$ cat src/rtl/sar_pkg.sv
// ============================================================================
// Module   : sar_pkg
// Brief    : Shared types, defaults and helpers for the SAR search engine.
// Revision : 1.0 - initial release
// ============================================================================
`default_nettype none

package sar_pkg;

    localparam int SAR_WIDTH_DEF = 4;

    typedef enum logic [1:0] {
        IDLE = 2'd0,
        TEST = 2'd1,
        DONE = 2'd2
    } sar_state_t;

    // Width of the bit pointer; never less than one bit.
    function automatic int clog2(input int value);
        int r;
        r = 1;
        for (int i = 1; i < 31; i++) begin
            if ((1 << i) < value) r = i + 1;
        end
        return r;
    endfunction

endpackage

`default_nettype wire

$ cat src/rtl/sar_search_if.sv
// ============================================================================
// Module   : sar_search_if
// Brief    : Comparator-side handshake of the SAR search engine.
//            SAR_EARLY_EQ_EN adds the cmp_eq flag.
// Revision : 1.0 - initial release
// ============================================================================
`default_nettype none

interface sar_search_if #(
    parameter int WIDTH = 4
);
    logic             start;
    logic             cmp_le;
`ifdef SAR_EARLY_EQ_EN
    logic             cmp_eq;
`endif
    logic [WIDTH-1:0] trial;
    logic             busy;
    logic             done;
    logic [WIDTH-1:0] result;
    logic             result_valid;

    // The search engine is the master; the comparator/requester side is the slave.
    modport master (
        input  start,
        input  cmp_le,
`ifdef SAR_EARLY_EQ_EN
        input  cmp_eq,
`endif
        output trial,
        output busy,
        output done,
        output result,
        output result_valid
    );

    modport slave (
        output start,
        output cmp_le,
`ifdef SAR_EARLY_EQ_EN
        output cmp_eq,
`endif
        input  trial,
        input  busy,
        input  done,
        input  result,
        input  result_valid
    );

endinterface

`default_nettype wire

$ cat src/rtl/sar_search.sv
// ============================================================================
// Module   : sar_search
// Brief    : Successive-approximation search over an external comparator.
//            Optional macro SAR_EARLY_EQ_EN ends the search on cmp_eq.
// Revision : 1.0 - initial release
// ============================================================================
`default_nettype none

module sar_search
    import sar_pkg::*;
#(
    parameter int WIDTH = SAR_WIDTH_DEF
) (
    input  logic         clk,
    input  logic         rst,
    sar_search_if.master bus
);

    localparam int               c_ptr_w      = clog2(WIDTH);
    localparam logic [c_ptr_w-1:0] c_ptr_init = c_ptr_w'(WIDTH - 1);
    localparam logic [WIDTH-1:0] c_trial_init = {1'b1, {(WIDTH-1){1'b0}}};

    sar_state_t         r_state;
    logic [c_ptr_w-1:0] r_ptr;
    logic [WIDTH-1:0]   r_trial;
    logic               r_busy;
    logic               r_done;
    logic [WIDTH-1:0]   r_result;
    logic               r_valid;

    logic [WIDTH-1:0]   w_resolved;
    logic [WIDTH-1:0]   w_next;

    // w_resolved settles the bit under test; w_next also raises the next bit.
    always_comb begin
        w_resolved = r_trial;
        if (!bus.cmp_le) w_resolved[r_ptr] = 1'b0;
        w_next = w_resolved;
        if (r_ptr != '0) w_next[r_ptr - 1'b1] = 1'b1;
    end

    always_ff @(posedge clk or posedge rst) begin
        if (rst) begin
            r_state  <= IDLE;
            r_ptr    <= '0;
            r_trial  <= '0;
            r_busy   <= 1'b0;
            r_done   <= 1'b0;
            r_result <= '0;
            r_valid  <= 1'b0;
        end else begin
            r_done <= 1'b0;
            case (r_state)
                IDLE: begin
                    if (bus.start) begin
                        r_trial <= c_trial_init;
                        r_ptr   <= c_ptr_init;
                        r_busy  <= 1'b1;
                        r_valid <= 1'b0;
                        r_state <= TEST;
                    end
                end
                TEST: begin
`ifdef SAR_EARLY_EQ_EN
                    if (bus.cmp_eq) begin
                        r_result <= r_trial;
                        r_busy   <= 1'b0;
                        r_done   <= 1'b1;
                        r_valid  <= 1'b1;
                        r_state  <= DONE;
                    end else
`endif
                    if (r_ptr == '0) begin
                        r_result <= w_resolved;
                        r_trial  <= w_resolved;
                        r_busy   <= 1'b0;
                        r_done   <= 1'b1;
                        r_valid  <= 1'b1;
                        r_state  <= DONE;
                    end else begin
                        r_trial <= w_next;
                        r_ptr   <= r_ptr - 1'b1;
                    end
                end
                DONE: begin
                    r_state <= IDLE;
                end
                default: begin
                    r_state <= IDLE;
                end
            endcase
        end
    end

    assign bus.trial        = r_trial;
    assign bus.busy         = r_busy;
    assign bus.done         = r_done;
    assign bus.result       = r_result;
    assign bus.result_valid = r_valid;

endmodule

`default_nettype wire

$ cat src/flat_wrapper.sv
// flat-port wrapper written by rule: the top's interface ports become plain ports
module sar_search_flat import sar_pkg::*;
#(
    parameter int WIDTH = SAR_WIDTH_DEF
)
  (clk, rst, bus_start, bus_cmp_le, bus_trial, bus_busy, bus_done, bus_result, bus_result_valid);
  sar_search_if #(.WIDTH(WIDTH)) bus_i ();
  input  logic clk;
  input  logic rst;
  input wire logic [$bits(bus_i.start)-1:0] bus_start;
  input wire logic [$bits(bus_i.cmp_le)-1:0] bus_cmp_le;
  output wire logic [$bits(bus_i.trial)-1:0] bus_trial;
  output wire logic [$bits(bus_i.busy)-1:0] bus_busy;
  output wire logic [$bits(bus_i.done)-1:0] bus_done;
  output wire logic [$bits(bus_i.result)-1:0] bus_result;
  output wire logic [$bits(bus_i.result_valid)-1:0] bus_result_valid;
  assign bus_i.start = bus_start;
  assign bus_i.cmp_le = bus_cmp_le;
  assign bus_trial = bus_i.trial;
  assign bus_busy = bus_i.busy;
  assign bus_done = bus_i.done;
  assign bus_result = bus_i.result;
  assign bus_result_valid = bus_i.result_valid;
  sar_search #(.WIDTH(WIDTH)) u_core (.clk(clk), .rst(rst), .bus(bus_i));
endmodule
$ cat config.mk
export PLATFORM = ihp-sg13g2
export DESIGN_NAME = sar_search_flat
export DESIGN_NICKNAME = d
export VERILOG_FILES = /design/src/rtl/sar_pkg.sv /design/src/rtl/sar_search_if.sv /design/src/rtl/sar_search.sv /design/src/flat_wrapper.sv
export SDC_FILE = /design/constraint.sdc
export NUM_CORES = 1
export LEC_CHECK = 0
export BUFFER_PORTS_ARGS = -buffer_cell sg13g2_buf_4
export CAP_MARGIN = 5
export CORE_AREA = 18 18 81 84
export CTS_BUF_LIST = sg13g2_buf_8
export CTS_CLUSTER_DIAMETER = 60
export DETAILED_ROUTE_END_ITERATION = 7
export DIE_AREA = 0 0 99 102
export GPL_ROUTABILITY_DRIVEN = 1
export PLACE_DENSITY = 0.56
export SETUP_SLACK_MARGIN = 0.15
export SYNTH_ARGS = -nofsm -noshare
export SYNTH_HDL_FRONTEND = slang
export SYNTH_SLANG_ARGS = --single-unit
$ cat constraint.sdc
create_clock -name clk -period 0.8 [get_ports clk]
set_input_delay 0.08 -clock clk [delete_from_list [all_inputs] [get_ports clk]]
set_output_delay 0.08 -clock clk [all_outputs]
set_load 0.05 [all_outputs]
==> flow_summary.toml, run 1 <==
[run_status]
status = "complete, no violations"

[critical_path]
worst_ep_arrival_time_ps = 790
startpoint_type = "flop"
end_kind = "flop"
cp.required_ps = 820
critPathKind = "reg -> reg"
critPathMaxFanout = 5

[sta]
relSlewSlack = 0.922
fanout_violations = 0
rsz0062_at_grt = "true"
fmax_ghz = 1.30
hold_ws_ps = 119
slew_viol_final = 0
post-route-min-period_ps = 772
fin_crit_sh = 0.965
finalClockSkew_ps = 3.20
worst_slack_ps = 28.0
setup_viol = 0
worstMarginPinSlew_ps = 195
finalHoldViolations = 0

[clock_tree]
cts_inserted_buffers = 5
h-tree-depth = 2
clkSlewWorstSetupHoldPaths_ps = 20
cts_max_path_buffers = 2
cts_sinks = 15
cts_tree = "done"
insertion_delay_ps = 140
cts_root_buf = "buf_8"

[route]
drc = 0
ant_nets = 0
firstDrtPassIters = 4
drtIter0Drc = 37
wl_per_cell_um = 22.5
drt-vias-per-instance = 5.57
routed_wl_um = 2250
num_vias = 557

[logic_synthesis]
ys_types = 16
syn_nets = 68
ys_warn_count = 1
synthesis.area_mm2 = 0.00119
synth_area_per_cell_um2 = 18.6
syn_inst = 64
ys_seq_area_frac = 0.618
ys_seq_elements = 15

[final_layout]
fillers = 245
nets = 103
layout-drive-gt1-share = 0.430
final_common_cell = "o21ai_1"
antenna_cells = 0
areaGrowthSynthToFinish_pct = 46.7
layout_common_cells = "o21ai_1, buf_4, inv_1, dfrbpq_1, buf_8"
stdcell_area_mm2 = 0.00174
seqCellArea_um2 = 740
multi_input_area_um2 = 421
fin_cells = 100

[die]
die_w_um = 99
die-area_mm2 = 0.0101
initial_core_util = 0.296
die_y_um = 102
fp.coreArea_mm2 = 0.00401
io_pins = 15
num_rows = 17
taps = 0

[grt]
antenna_found_initial = 0
grt_overflow = 0
grt_max_degree = 9
track_usage = 0.0362
grt_first_pass_wirelength_um = 3650
grt_pass1_vias = 588

[pwr]
p_leak_uw = 0.155
power_density_mw_per_mm2 = 2310
total_power_uw = 4020
ir_drop_uv = 11300

[placed_design]
dp_hpwl_um = 1620
postPlaceCellArea_mm2 = 0.00144
place_ws_ps = 8.45
portBuffers = 14
dp_cells = 86
gp_congestion = 0.470

[run]
cap_viol_max_count = 0

[min_path]
hold_path.class = "in -> reg"
==> layout make-up <==
class | instances | area share
inverters | 10 | 0.0323
flip-flops and latches | 15 | 0.425
clock buffers | 5 | 0.0676
clock inverters | 3 | 0.00937
multi-input cells | 38 | 0.241
repair buffers | 29 | 0.225
==> per-stage QoR <==
stage          utilization  setup TNS [ps]
5_1_grt              0.435               0
3_3_place_gp         0.359               0
4_1_cts              0.419               0
3_5_place_dp         0.359               0
2_1_floorplan            -         -0.0211
6_report             0.435               0
==> power by group <==
group	switching [uW]	internal [uW]
Clock	219	470
Combinational	920	775
Sequential	152	1490
Total	1290	2730
==> sequential cells by signal (all words and copies together) (netlist names) <==
name                     cells
u_core.r_ptr                 2
u_core.bus.busy              1
u_core.r_state               2
u_core.bus.result_valid      1
u_core.bus.trial             4
u_core.bus.done              1
u_core.bus.result            4
==> synth_stat cells, drive strengths merged <==
| library cell | n | area share |
|---|---|---|
| nand2b | 1 | 0.0076 |
| buf | 1 | 0.020 |
| mux2 | 3 | 0.046 |
| o21ai | 16 | 0.12 |
| dfrbpq | 15 | 0.62 |
| nand2 | 4 | 0.024 |
| a21oi | 4 | 0.031 |
| nor2 | 1 | 0.0092 |
| nor3 | 2 | 0.015 |
| a21o | 1 | 0.011 |
| nand3 | 1 | 0.0076 |
| inv | 10 | 0.046 |
| a22oi | 1 | 0.0091 |
| and2 | 2 | 0.015 |
| nor2b | 2 | 0.018 |
==> logic make-up after synthesis <==
| group | share of synthesized area |
|---|---|
| AOI/OAI and AO/OA | 0.172 |
| DFF | 0.618 |
| and+or+nand+nor | 0.0977 |
| buffers and inverters | 0.0657 |
| muxes | 0.0458 |
==> what timing repair did <==
action                     in CTS  in global routing
setup buffers                   5                  1
hold buffers                    0                  0
pin swaps                       4                  4
hold endpoints to repair        0                  0
setup endpoints to repair      14                 13
resized for setup              16                  8
==> path summary, 6_finish.rpt <==
check,startpoint,end,slack [ps],cells past startpoint
max in group asynchronous,rst,u_core.bus.result[2],410,3
hold reg to reg,u_core.bus.result[0],u_core.bus.result[0],300,2
setup / recovery,u_core.r_state[0],u_core.bus.result[2],30,3
hold / removal,bus_cmp_le,u_core.bus.result[0],120,3
min in group asynchronous,rst,u_core.bus.result[0],310,3
setup reg to reg,u_core.r_state[0],u_core.bus.result[2],30,3
==> critical path, stage by stage, from the launching register on <==
cell	delay (ps)
dfrbpq_2	190
nor2b_2	130
and2_2	170
mux2_1	170
==> layer usage <==
layer / share of wire / global-route usage / vias up / wire length (um)
Metal1: - / - / 300 / -
Metal2: 0.59 / 0.0987 / 246 / 1320
Metal3: 0.40 / 0.0509 / 11 / 895
Metal4: 0.015 / 0 / 0 / 34
Metal5: 0 / 0 / - / 0
Power figures use the tool's default switching activity.
==> run 2: changes to the inputs <==
Settings changed: PLACE_DENSITY 0.56 to 0.54.
Clock period 0.8 ns to 0.86 ns, I/O delays scaled along.
==> flow_summary.toml, run 2 (synthesis results as in run 1) <==
[critical_path]
critPathKind = "reg -> reg"
crit_chain = "nor2b_2 -> and2_2 -> mux2_1"
critPathMaxFanout = 5
crit_slowest_cell = "dfrbpq_2"
worst_ep_arrival_time_ps = 770
startpoint_type = "flop"
cp.required_ps = 880
slowest_delay_ps = 190
end_kind = "flop"

[sta]
finalHoldViolations = 0
finalClockSkew_ps = 3.00
setup_tns_ps = 0
slew_viol_final = 0
post-route-min-period_ps = 756
fin_crit_sh = 0.879
rsz0062_at_grt = "true"
relSlewSlack = 0.908
worst_slack_ps = 104
worstMarginPinSlew_ps = 232
fanout_violations = 0
setup_viol = 0
fmax_ghz = 1.32

[die]
die_w_um = 99
fp.coreArea_mm2 = 0.00401
die_y_um = 102
num_rows = 17
io_pins = 15
die-area_mm2 = 0.0101
initial_core_util = 0.296
taps = 0

[clock_tree]
insertion_delay_ps = 140
cts_tree = "done"
cts_inserted_buffers = 5
cts_sinks = 15
cts_hold_buf = 0
clkSlewWorstSetupHoldPaths_ps = 30
h-tree-depth = 2
cts_root_buf = "buf_8"
cts_max_path_buffers = 2

[route]
wl_metal2_um = 1260
drc = 0
metal4WireLength_um = 0
drt-vias-per-instance = 5.47
ant_nets = 0
drtIter0Drc = 34
num_vias = 531
wl_per_cell_um = 22.7
metal3_length_um = 944
firstDrtPassIters = 4
routed_wl_um = 2200

[final_layout]
nets = 100
utilization = 0.417
layout-drive-gt1-share = 0.371
areaGrowthSynthToFinish_pct = 40.8
final_common_cell = "o21ai_1"
antenna_cells = 0
layout_common_cells = "o21ai_1, buf_4, dfrbpq_1"

[grt]
antenna_found_initial = 0
track_usage = 0.0342
grt_max_degree = 9
grt_first_pass_wirelength_um = 3520
grt_overflow = 0
grt_pass1_vias = 550

[min_path]
hold_path.class = "in -> reg"

[placed_design]
place_ws_ps = 61.2
gp_congestion = 0.436
dp_hpwl_um = 1590
portBuffers = 14

[pwr]
p_leak_uw = 0.159
power_density_mw_per_mm2 = 2150
ir_drop_uv = 13700
total_power_uw = 3600

[run]
cap_viol_max_count = 0

[run_status]
status = "complete, no violations"
run 2: where the power goes:
group	switching (uW)	internal (uW)	total [uW]
clock network	215	438	652
registers	131	1380	1510
logic	821	621	1440
run 2: per-stage QoR:
step	instances	area, um^2	hold slack [ps]
floorplan	64	1190	189
global placement	84	1420	262
detailed placement	84	1420	262
CTS	95	1610	114
global route	97	1670	125
finish	97	1670	115
run 2: final timing paths:
kind	slack [ps]	endpoint	start	depth (start not counted)
min in group asynchronous	390	u_core.bus.done	rst	3
max in group asynchronous	420	u_core.r_state[1]	rst	3
hold / removal	120	u_core.bus.result[0]	bus_cmp_le	3
setup / recovery	100	u_core.bus.result[1]	u_core.r_state[0]	3
setup reg to reg	100	u_core.bus.result[1]	u_core.r_state[0]	3
hold reg to reg	300	u_core.bus.result[0]	u_core.bus.trial[0]	2
run 2: final cells by class:
cell class | instances | area (um^2)
Clock buffer | 5 | 118
Clock inverter | 3 | 16.3
Fill cell | 242 | 2340
Inverter | 10 | 56.2
Multi-Input combinational cell | 38 | 410
Sequential cell | 15 | 738
Timing Repair Buffer | 26 | 334
run 2: routing by layer:
layer	up-vias	GRT usage	share of wire
Metal5	-	0	0
Metal4	0	0	0
Metal3	0	0.0524	0.43
Metal2	238	0.0879	0.57
Metal1	293	-	-
run 2: timing repair:
| action | in CTS | in global routing |
|---|---|---|
| setup buffers | 3 | 2 |
| endpoints found under the setup margin | 11 | 10 |
| gates resized for setup | 9 | 9 |
run 2: worst max-delay path, delay by kind of cell, from the launching register on:
family	cells	cell delay (ps)
AND/OR/NAND/NOR	2	280
flip-flops	1	190
multiplexers	1	170
==> run 3: changes to the inputs <==
Settings changed: CTS_CLUSTER_DIAMETER 60 to 120, PLACE_DENSITY 0.54 to not set, PLACE_DENSITY_LB_ADDON set to 0.08.
==> flow_summary.toml, run 3 (synthesis results as in run 1) <==
[run_status]
status = "complete, no violations"

[final_layout]
layout_common_cells = "o21ai_1, buf_4, inv_1"
antenna_cells = 0
multi_input_area_um2 = 405
areaGrowthSynthToFinish_pct = 42.6
seqCellArea_um2 = 740
fillers = 257
final_common_cell = "o21ai_1"
layout-drive-gt1-share = 0.359
nets = 106
utilization = 0.423
stdcell_area_mm2 = 0.00169

[sta]
worst_slack_ps = 122
finalClockSkew_ps = 3.51
setup_viol = 0
rsz0062_at_grt = "true"
relSlewSlack = 0.928
fmax_ghz = 1.35
setup_tns_ps = 0
fin_crit_sh = 0.858
post-route-min-period_ps = 738
worstMarginPinSlew_ps = 182
slew_viol_final = 0
finalHoldViolations = 0
fanout_violations = 0

[die]
taps = 0
die_w_um = 99
die-area_mm2 = 0.0101
initial_core_util = 0.296
io_pins = 15
fp.coreArea_mm2 = 0.00401
die_y_um = 102
num_rows = 17

[clock_tree]
insertion_delay_ps = 140
h-tree-depth = 2
cts_root_buf = "buf_8"
cts_inserted_buffers = 5
cts_sinks = 15
clkSlewWorstSetupHoldPaths_ps = 20
cts_max_path_buffers = 2
cts_tree = "done"

[pwr]
power_density_mw_per_mm2 = 2120
ir_drop_uv = 10500
total_power_uw = 3590
p_leak_uw = 0.155

[critical_path]
cp-startpoint = "u_core.r_state[0]"
worst_ep_arrival_time_ps = 760
critPathKind = "reg -> reg"
reg2reg_from = "u_core.r_state[0]"
cp.required_ps = 880
end_kind = "flop"
rr_worst_depth = 3
startpoint_type = "flop"
critPathMaxFanout = 5

[route]
drt-vias-per-instance = 5.11
wl_per_cell_um = 20.7
ant_nets = 0
firstDrtPassIters = 4
routed_wl_um = 2130
drtIter0Drc = 56
num_vias = 526
drc = 0

[min_path]
hold_path.class = "in -> reg"
hp-start = "bus_cmp_le"
min_path_cells = 3

[grt]
grt_first_pass_wirelength_um = 3290
grt_max_degree = 9
grt_pass1_vias = 544
grt_overflow = 0
track_usage = 0.0320
antenna_found_initial = 0

[placed_design]
postPlaceCellArea_mm2 = 0.00144
place_ws_ps = 69.5
gp_congestion = 0.436
portBuffers = 14
dp_hpwl_um = 1570

[run]
cap_viol_max_count = 0
-- run 3: metrics by stage --
| stage | hold slack [ps] | std cells |
|---|---|---|
| after floorplan | 189 | 64 |
| after global placement | 271 | 86 |
| after detailed placement | 268 | 86 |
| after CTS | 125 | 101 |
| after global routing | 129 | 103 |
| final | 129 | 103 |
-- run 3: timing repair --
item                                    in CTS  in global routing
setup buffers                                7                  2
hold buffers                                 0                  0
resized for setup                            8                  5
cloned                                       0                  0
pin swaps                                    7                  2
endpoints found under the setup margin      11                 12
-- run 3: routing by layer --
| metal | vias to the layer above | global-route usage | wire length, um |
|---|---|---|---|
| Metal1 | 303 | - | - |
| Metal5 | - | 0 | 0 |
| Metal4 | 0 | 0 | 9 |
| Metal2 | 221 | 0.0799 | 1220 |
| Metal3 | 2 | 0.0509 | 897 |
-- run 3: layout make-up --
class,count,area share
Clock buffer,5,0.0696
Clock inverter,3,0.00964
Inverter,10,0.0321
Multi-Input combinational cell,38,0.239
Sequential cell,15,0.437
Timing Repair Buffer,32,0.213
-- run 3: worst paths after layout --
kind | to | slack [ps]
max in group asynchronous | u_core.r_state[1] | 440
max reg2reg | u_core.bus.result[1] | 120
min in group asynchronous | u_core.bus.trial[3] | 170
min reg2reg | u_core.bus.result[0] | 310
min | u_core.bus.result[0] | 130
max | u_core.bus.result[1] | 120
-- run 3: power by group --
group          internal, uW  switching (uW)
logic                   626             802
clock network           437             207
registers              1380             138
-- run 3: worst max-delay path, cell delays in order, from the launching register on --
cell	delay (ps)
dfrbpq_2	180
nor2b_2	120
and2_2	150
mux2_1	160
